**config.mk**
```make
export PLATFORM = asap7
export DESIGN_NAME = request_encoder_4_to_2_flat
export DESIGN_NICKNAME = d
export VERILOG_FILES = /design/src/rtl/request_encoder_pkg.sv /design/src/rtl/request_encoder_4_to_2_if.sv /design/src/rtl/request_encoder_4_to_2_sync_falling_edge.sv /design/src/rtl/request_encoder_4_to_2.sv /design/src/flat_wrapper.sv
export SDC_FILE = /design/constraint.sdc
export NUM_CORES = 1
export LEC_CHECK = 0
export BUFFER_PORTS_ARGS = -buffer_cell BUFx3_ASAP7_75t_R
export CAP_MARGIN = 20
export CORE_MARGIN = 1
export CORE_UTILIZATION = 24
export CORNER = BC
export DETAILED_ROUTE_END_ITERATION = 10
export GPL_TIMING_DRIVEN = 0
export MAX_ROUTING_LAYER = M5
export SLEW_MARGIN = 30
export SYNTH_ARGS = -nofsm -noshare
export SYNTH_HDL_FRONTEND = slang
export SYNTH_SLANG_ARGS = --single-unit
```
**constraint.sdc**
```tcl
# times in ps, capacitances in fF
create_clock -name clk -period 310 [get_ports clk]
set_clock_uncertainty 5 [all_clocks]
set_input_delay 15.5 -clock clk [delete_from_list [all_inputs] [get_ports clk]]
set_output_delay 15.5 -clock clk [all_outputs]
set_load 5 [all_outputs]
```
**src/rtl/request_encoder_pkg.sv**
```systemverilog
// Shared types, widths and helpers for the active-low request encoder.
package request_encoder_pkg;

  localparam int CODE_W  = 2;
  localparam int N_LINES = 4;
  localparam int CNT_W   = 3;

  typedef enum logic {
    IDLE    = 1'b0,
    PRESENT = 1'b1
  } state_e;

  // Highest set index wins; returns 0 for an all-zero vector.
  function automatic logic [CODE_W-1:0] prio_sel(input logic [N_LINES-1:0] req);
    logic [CODE_W-1:0] idx;
    idx = '0;
    for (int i = 0; i < N_LINES; i++) begin
      if (req[i]) idx = CODE_W'(i);
    end
    return idx;
  endfunction

  function automatic logic [CNT_W-1:0] popcnt(input logic [N_LINES-1:0] v);
    logic [CNT_W-1:0] c;
    c = '0;
    for (int i = 0; i < N_LINES; i++) begin
      c = c + CNT_W'(v[i]);
    end
    return c;
  endfunction

endpackage

```
**src/rtl/request_encoder_4_to_2_if.sv**
```systemverilog
// Request lines, enable/clear controls and the code valid/ready handshake.
interface request_encoder_4_to_2_if;

  logic [request_encoder_pkg::N_LINES-1:0] in;
  logic                                    enable;
  logic [request_encoder_pkg::CODE_W-1:0]  out;
  logic                                    valid;
  logic                                    ready;
  logic                                    clear_ovr;
  logic [request_encoder_pkg::N_LINES-1:0] overrun;
  logic [request_encoder_pkg::CNT_W-1:0]   pending_cnt;

  modport master (
    output in, enable, ready, clear_ovr,
    input  out, valid, overrun, pending_cnt
  );

  modport slave (
    input  in, enable, ready, clear_ovr,
    output out, valid, overrun, pending_cnt
  );

endinterface

```
**src/rtl/request_encoder_4_to_2_sync_falling_edge.sv**
```systemverilog
// Purpose: synchronise one async active-low line and pulse on its falling edge.
// Latency: SYNC_STAGES cycles from first low sample to the edge pulse.
// Backpressure: none; the pulse is one cycle and must be consumed when seen.
module sync_falling_edge #(
  parameter int SYNC_STAGES = 2
) (
  input  logic clk,
  input  logic rst_n,
  input  logic line_i,
  output logic fall_o
);

  logic [SYNC_STAGES-1:0] sync_q;
  logic                   hist_q;

  // Idle-high reset so a line held low through reset is seen as a fresh edge.
  always_ff @(posedge clk or negedge rst_n) begin
    if (!rst_n) begin
      sync_q <= '1;
      hist_q <= 1'b1;
    end else begin
      sync_q <= {sync_q[SYNC_STAGES-2:0], line_i};
      hist_q <= sync_q[SYNC_STAGES-1];
    end
  end

  assign fall_o = hist_q & ~sync_q[SYNC_STAGES-1];

endmodule

```
**src/rtl/request_encoder_4_to_2.sv**
```systemverilog
// Purpose: capture falling edges on four active-low lines, issue 2-bit codes by priority.
// Latency: valid SYNC_STAGES+1 cycles after first low sample; one code per cycle back-to-back.
// Backpressure: code held until ready; repeat edges on a pending line set overrun.
module request_encoder_4_to_2
  import request_encoder_pkg::*;
#(
  parameter int SYNC_STAGES = 2
) (
  input  logic                     clk,
  input  logic                     rst_n,
  request_encoder_4_to_2_if.slave  bus
);

  logic [N_LINES-1:0] fall;

  for (genvar g = 0; g < N_LINES; g++) begin : g_line
    sync_falling_edge #(
      .SYNC_STAGES (SYNC_STAGES)
    ) u_sync (
      .clk    (clk),
      .rst_n  (rst_n),
      .line_i (bus.in[g]),
      .fall_o (fall[g])
    );
  end

  state_e             state_q, state_d;
  logic [N_LINES-1:0] pending_q, pending_d;
  logic [N_LINES-1:0] overrun_q, overrun_d;
  logic [CODE_W-1:0]  out_q, out_d;
  logic [CNT_W-1:0]   cnt_q, cnt_d;

  logic               load;
  logic [CODE_W-1:0]  winner;
  logic [N_LINES-1:0] consume;
  logic [N_LINES-1:0] cap;

  always_comb begin
    state_d   = state_q;
    out_d     = out_q;
    load      = 1'b0;
    winner    = prio_sel(pending_q);
    consume   = '0;
    cap       = '0;
    pending_d = pending_q;
    overrun_d = overrun_q;
    cnt_d     = cnt_q;

    case (state_q)
      IDLE: begin
        if ((|pending_q) && !bus.enable) begin
          load    = 1'b1;
          state_d = PRESENT;
        end
      end
      PRESENT: begin
        if (bus.ready) begin
          if ((|pending_q) && !bus.enable) load = 1'b1;
          else                             state_d = IDLE;
        end
      end
      default: state_d = IDLE;
    endcase

    if (load) begin
      out_d           = winner;
      consume[winner] = 1'b1;
    end

    // A fresh edge on a line being consumed this cycle re-arms it without overrun.
    if (!bus.enable) cap = fall;
    pending_d = (pending_q & ~consume) | cap;
    overrun_d = (bus.clear_ovr ? '0 : overrun_q) | (cap & pending_q & ~consume);
    cnt_d     = popcnt(pending_d);
  end

  always_ff @(posedge clk or negedge rst_n) begin
    if (!rst_n) begin
      state_q   <= IDLE;
      pending_q <= '0;
      overrun_q <= '0;
      out_q     <= '0;
      cnt_q     <= '0;
    end else begin
      state_q   <= state_d;
      pending_q <= pending_d;
      overrun_q <= overrun_d;
      out_q     <= out_d;
      cnt_q     <= cnt_d;
    end
  end

  assign bus.out         = out_q;
  assign bus.valid       = (state_q == PRESENT);
  assign bus.overrun     = overrun_q;
  assign bus.pending_cnt = cnt_q;

endmodule

```
**src/flat_wrapper.sv**
```systemverilog
// flat-port wrapper written by rule: the top's interface ports become plain ports
module request_encoder_4_to_2_flat import request_encoder_pkg::*;
#(
  parameter int SYNC_STAGES = 2
)
  (clk, rst_n, bus_in, bus_enable, bus_ready, bus_clear_ovr, bus_out, bus_valid, bus_overrun, bus_pending_cnt);
  request_encoder_4_to_2_if bus_i ();
  input  logic clk;
  input  logic rst_n;
  input wire logic [$bits(bus_i.in)-1:0] bus_in;
  input wire logic [$bits(bus_i.enable)-1:0] bus_enable;
  input wire logic [$bits(bus_i.ready)-1:0] bus_ready;
  input wire logic [$bits(bus_i.clear_ovr)-1:0] bus_clear_ovr;
  output wire logic [$bits(bus_i.out)-1:0] bus_out;
  output wire logic [$bits(bus_i.valid)-1:0] bus_valid;
  output wire logic [$bits(bus_i.overrun)-1:0] bus_overrun;
  output wire logic [$bits(bus_i.pending_cnt)-1:0] bus_pending_cnt;
  assign bus_i.in = bus_in;
  assign bus_i.enable = bus_enable;
  assign bus_i.ready = bus_ready;
  assign bus_i.clear_ovr = bus_clear_ovr;
  assign bus_out = bus_i.out;
  assign bus_valid = bus_i.valid;
  assign bus_overrun = bus_i.overrun;
  assign bus_pending_cnt = bus_i.pending_cnt;
  request_encoder_4_to_2 #(.SYNC_STAGES(SYNC_STAGES)) u_core (.clk(clk), .rst_n(rst_n), .bus(bus_i));
endmodule
```
==> results of run 1 <==
==> state kept, by name, indices dropped and copies added, names as in the netlist <==
register / cells
u_core.bus.pending_cnt: 3
u_core.pending_q: 4
u_core.bus.out: 2
u_core.g_line.u_sync.sync_q: 8
u_core.bus.overrun: 4
u_core.g_line.u_sync.hist_q: 4
u_core.bus.valid: 1
==> metal layers <==
| metal | wire length [um] | part of all wire | global-route usage | vias up |
|---|---|---|---|---|
| M2 | 87 | 0.37 | 0.06088 | 525 |
| M7 | 0 | 0 | - | - |
| M5 | 3 | 0.013 | 0.005495 | 0 |
| M4 | 20 | 0.086 | 0.01906 | 11 |
| M3 | 121 | 0.52 | 0.06441 | 32 |
| M6 | 0 | 0 | - | 0 |
| M1 | - | - | - | 383 |
==> final cells by class <==
| cell class | instances | area, um2 | area share |
|---|---|---|---|
| Sequential cell | 26 | 9.856 | 0.4492 |
| Clock buffer | 4 | 0.3937 | 0.01794 |
| Tap cell | 58 | 1.691 | 0.07708 |
| Timing Repair Buffer | 38 | 3.018 | 0.1375 |
| Inverter | 23 | 1.006 | 0.04585 |
| Multi-Input combinational cell | 35 | 4.491 | 0.2047 |
| Buffer | 3 | 0.3499 | 0.01595 |
| Tie cell | 26 | 1.137 | 0.05183 |
==> metrics by stage <==
stage	power (W)	setup slack, ps	hold WS (ps)
3_3_place_gp	0.0002652	43.06	10.66
3_5_place_dp	0.0002658	43.49	10.72
4_1_cts	0.0003337	40.68	0.3027
2_1_floorplan	0.0002345	55.91	-15.29
5_1_grt	0.0003427	32.84	2.489
6_report	0.0003316	41.31	3.544
==> critical path: stages (launching register included) <==
cell	delay, ps
DFFASRHQNx1	46
BUFx6f	18
AND4x2	20
OR3x4	36
AO32x1	30
FAx1	57
AOI221x1	26
AND2x2	20
==> how the worst min path moves through the flow <==
stage,from,end,slack (ps),depth (start not counted)
finish,bus_in[2],u_core.g_line[2].u_sync.sync_q[0],4,4
global route,bus_in[1],u_core.g_line[1].u_sync.sync_q[0],2,4
CTS,bus_clear_ovr,u_core.bus.overrun[2],0.3,4
detailed placement,bus_in[2],u_core.g_line[2].u_sync.sync_q[0],11,1
global placement,bus_in[2],u_core.g_line[2].u_sync.sync_q[0],11,1
floorplan,rst_n,u_core.g_line[0].u_sync.hist_q,-15,0
==> where the power goes <==
part	total (W)	switching, W	internal [W]
Clock	0.0000645	0.0000367	0.0000278
Combinational	0.000126	0.0000697	0.0000562
Sequential	0.000141	0.0000118	0.000129
==> repair_timing <==
item / in CTS / in global routing
hold endpoints to repair: 38 / 3
setup buffers: 0 / 0
hold buffers: 20 / 1
==> cell families after synthesis <==
logic type,Yosys count,share of synthesized area
DFF,26,0.6259
AOI/OAI and AO/OA,17,0.1519
xor gates and xnor gates,1,0.01019
other,1,0.002778
and+or+nand+nor,16,0.1102
adders and majority gates,1,0.01296
buffers and inverters,26,0.08611
==> cells in the final DEF, fill, tap and decap left out, types with 2 or more instances in the layout <==
cell type and instances:
AO21x1 3, TIEHIx1 26, DFFASRHQNx1 26, AND4x2 2, OR3x1 3, NAND2x1 2, AOI21x1 2, AO31x2 2
AND3x1 2, OAI21x1 3, BUFx3 18, OR2x2 2, BUFx2 24, INVx1 23, AOI211x1 2
==> run_results.csv, run 1 <==
group,metric,value,unit
synthesis,yosysMostFrequentCell,"DFFASRHQNx1",
cells_and_area,nets,166,
cts,cts_resized,0,
min_path,hold_class,"primary input to register",
route,drt_wl_total,233,um
sta,setup-violations-final,0,
floorplan,coreArea,63.00,um2
job,cap_violations,0,
sta,slew_headroom,0.6954,
cells_and_area,instances_no_fill,213,
cts,numCtsBuffers,3,
synthesis,syn_avg_cell_area,0.1789,um2
cells_and_area,diodes,0,
route,ant_nets,0,
sta,fin_tns_setup,0,ps
sta,finalCritPeriodShare,0.8668,
sta,rsz0062_at_grt,"false",
synthesis,yosysTopAreaCell,"DFFASRHQNx1",
worst_setup_path,startpoint,"u_core.pending_q[3]",
synthesis,synth_cell_types,28,
sta,slew_violations,0,
sta,fin_crit,268.7,ps
placed_design,dpl.hpwl,168.3,um
floorplan,fp.dieW,10.10,um
worst_setup_path,arrival,291,ps
synthesis,yosysTopAreaCellShare,0.6259,
cts,cts_buffer_depth,2,
sta,worst_pin_slew,97.47,ps
placed_design,dpl_cell_area,20.02,um2
cts,clock-sinks,26,
cts,clock_latency,37,ps
cells_and_area,drive_gt1_frac,0.3613,
floorplan,rows,29,
synthesis,yosys-top-cells-count,"26 x DFFASRHQNx1, 23 x INVx1, 3 x AO21x1, 3 x OAI21x1, 3 x OR3x1",
global_route,grt_pass1_wl,398,um
global_route,grt_overflow,0,
worst_setup_path,worst-setup-path-type,"register to register",
placed_design,dp_cells,188,
floorplan,pin_count,19,
synthesis,ys_warn_count,1,
sta,fmax,3722,MHz
worst_setup_path,cp_max_fo,9,
synthesis,yosys_most_used_dff,"DFFASRHQNx1",
worst_setup_path,rr_endpoint,"u_core.bus.pending_cnt[2]",
synthesis,synth_sequential_area_ratio,0.6259,
placed_design,io_buffers,17,
power,ir_drop,0.002574,V
sta,hold_viol,0,
synthesis,synth_cells,88,
power,p_leak,9.032,nW
power,powerDensity,15110,mW/mm2
cts,clkTransAtPathRegs,32,ps
run_status,status,"completed",
worst_setup_path,r2r-start,"u_core.pending_q[3]",
route,wl_per_cell,1.094,um
worst_setup_path,end_kind,"register",
global_route,grtUsageTotal,0.04013,
global_route,grt_pass1_vias,922,
cells_and_area,nFillCells,317,
global_route,grt_max_degree,27,
floorplan,fp.dieArea,102.0,um2
cells_and_area,stdcell_area,21.94,um2
floorplan,die_y,10.10,um
synthesis,synth_async_sr_flop_share,1.000,
synthesis,synth_seq_cells,26,
route,route.detailed.drc,0,
worst_setup_path,cp.required,332,ps
synthesis,synth.area.top_cells,"DFFASRHQNx1 63%, INVx1 6.4%, AO31x2 3.0%, AOI211x1 2.2%, OAI21x1 2.2%",
cts,cts_tree,"done",
cts,root_buffer,"BUFx2",
route,vias,951,
worst_setup_path,rr_worst_depth,7,
cells_and_area,area_delta_synth_final,39.36,%
route,drt_iter0_markers,6,
cells_and_area,utilization,0.3483,
placed_design,gp_congestion,0.5185,
synthesis,syn-cell-area,15.75,um2
cts,htree_levels,1,
worst_setup_path,cp-endpoint,"u_core.bus.pending_cnt[2]",
route,routed_via_density,4.465,
floorplan,initial_utilization,0.2499,
worst_setup_path,reg2reg_slack,41,ps
route,dr.pass1.iters,3,
worst_setup_path,start_kind,"register",
Power figures use the tool's default switching activity.
==> inputs of run 2 (changes only) <==
Settings changed: REMOVE_ABC_BUFFERS set to 1.
==> run 2 against run 1 <==
Flip-flop and latch count unchanged. First-iteration DRC count increased to 3.0 times the previous value. Hold slack got worse by 2.6 ps. Via count decreased by 3.2%. Critical path type unchanged. Largest cell class unchanged.
==> run_results.csv, run 2 (synthesized netlist as in run 1, its figures left out) <==
group,metric,value,unit
worst_setup_path,rr_worst_depth,6,
floorplan,fp.dieW,10.10,um
min_path,hold_path_startpoint,"bus_clear_ovr",
cts,clock_latency,36,ps
power,ir_drop,0.002904,V
min_path,hold_class,"primary input to register",
sta,fin_tns_setup,0,ps
worst_setup_path,r2r-start,"u_core.pending_q[3]",
cells_and_area,diodes,0,
floorplan,rows,29,
sta,hold_viol,0,
cts,clkTransAtPathRegs,30,ps
global_route,grt_max_degree,27,
floorplan,coreArea,63.00,um2
run_status,status,"completed",
cells_and_area,mostFrequentLayoutCells,"26 x DFFASRHQNx1, 26 x TIEHIx1, 23 x INVx1, 23 x BUFx2, 18 x BUFx3",
cts,cts_tree,"done",
route,route.detailed.drc,0,
cells_and_area,drive_gt1_frac,0.3487,
placed_design,gp_congestion,0.5156,
cts,cts_buffer_depth,2,
route,vias,921,
cells_and_area,nets,163,
job,cap_violations,0,
worst_setup_path,arrival,302,ps
route,dr.pass1.iters,3,
cts,numCtsBuffers,3,
floorplan,fp.dieArea,102.0,um2
placed_design,io_buffers,18,
cells_and_area,largest_register_ffs,8,
cells_and_area,area_delta_synth_final,37.23,%
worst_setup_path,cp_slowest_cell,"DFFASRHQNx1",
sta,setup-violations-final,0,
cells_and_area,instances_no_fill,210,
worst_setup_path,path_cells,"AND4x2, OR3x4, AO32x1, FAx1, AOI221x1, AND2x2",
sta,slew_violations,0,
cts,clock-sinks,26,
power,powerDensity,15130,mW/mm2
worst_setup_path,worst-setup-path-type,"register to register",
sta,fmax,3570,MHz
global_route,grtUsageTotal,0.04282,
sta,rsz0062_at_grt,"false",
route,drt_wl_total,238,um
cts,htree_levels,1,
global_route,grt_pass1_vias,980,
sta,finalCritPeriodShare,0.9036,
floorplan,pin_count,19,
route,routed_via_density,4.386,
cts,cts_resized,0,
power,p_leak,8.718,nW
placed_design,dpl.hpwl,177.5,um
route,ant_nets,0,
min_path,hold_path_depth,4,
sta,worst_pin_slew,98.69,ps
worst_setup_path,critPathMaxStageDelay,66,ps
route,drt_iter0_markers,18,
route,wl_per_cell,1.133,um
worst_setup_path,end_kind,"register",
floorplan,die_y,10.10,um
placed_design,dp_cells,186,
sta,slew_headroom,0.6916,
sta,fin_crit,280.1,ps
global_route,grt_pass1_wl,428,um
cts,root_buffer,"BUFx2",
cells_and_area,largest_register,"u_core.g_line.u_sync.sync_q",
worst_setup_path,cp_max_fo,9,
worst_setup_path,cp.required,332,ps
worst_setup_path,startpoint,"u_core.pending_q[3]",
worst_setup_path,start_kind,"register",
floorplan,initial_utilization,0.2499,
global_route,grt_overflow,0,
[run 2: cell types whose count changed in the layout (fill, tap and decap cells not counted)]
cell | previous run | this run
BUFx6f | 1 | 0
BUFx4f | 1 | 0
BUFx2 | 24 | 23
[run 2: routing by layer]
metal / global-route usage / wire length (um) / vias to the layer above
M7: - / 0 / -
M5: 0.003804 / 3 / 0
M2: 0.07493 / 101 / 502
M1: - / - / 377
M4: 0.01744 / 20 / 6
M6: - / 0 / 0
M3: 0.06409 / 111 / 36
[run 2: path summary, 6_finish.rpt]
path	end	slack [ps]
setup / recovery	u_core.bus.pending_cnt[2]	30
hold / removal	u_core.bus.overrun[0]	0.9
setup reg to reg	u_core.bus.pending_cnt[2]	30
hold reg to reg	u_core.g_line[3].u_sync.sync_q[1]	26
max in group asynchronous	u_core.g_line[2].u_sync.hist_q	247
min in group asynchronous	u_core.bus.valid	7
[run 2: power by group]
| group | total (W) | switching, W | internal (W) |
|---|---|---|---|
| Sequential | 0.000145 | 0.0000154 | 0.000129 |
| Combinational | 0.000118 | 0.0000653 | 0.0000527 |
| Clock | 0.0000640 | 0.0000361 | 0.0000278 |
[run 2: timing repair]
action / 4_1_cts / 5_1_grt
setup buffers: 0 / 0
hold endpoints to repair: 37 / 0
hold buffers: 20 / 0
[run 2: layout make-up]
class                   count  area [um2]
multi-input cells          35       4.491
tie cells                  26       1.137
repair buffers             38       3.033
clock buffers               4      0.3937
inverters                  23       1.006
fillers                   316       41.39
flip-flops and latches     26       9.856
well taps                  58       1.691
[run 2: stage by stage]
stage	instance area [um2]	power, W	util	worst slack (ps)	hold WS [ps]
after global placement	19.76	0.0002607	0.3136	32.79	10.67
after CTS	21.61	0.0003299	0.3430	28.30	0.5054
after floorplan	16.49	0.0002294	-	46.77	-15.29
after detailed placement	19.76	0.0002619	0.3136	30.87	10.73
final	21.61	0.0003269	0.3430	29.89	0.9426
after global routing	21.61	0.0003386	0.3430	18.21	0.2173
[run 2: worst max-delay path, delay by kind of cell, from the launching register on]
| family | cells | cell delay [ps] |
|---|---|---|
| simple gates | 3 | 86 |
| flops | 1 | 66 |
| fa+ha+maj | 1 | 57 |
| compound gates | 2 | 55 |
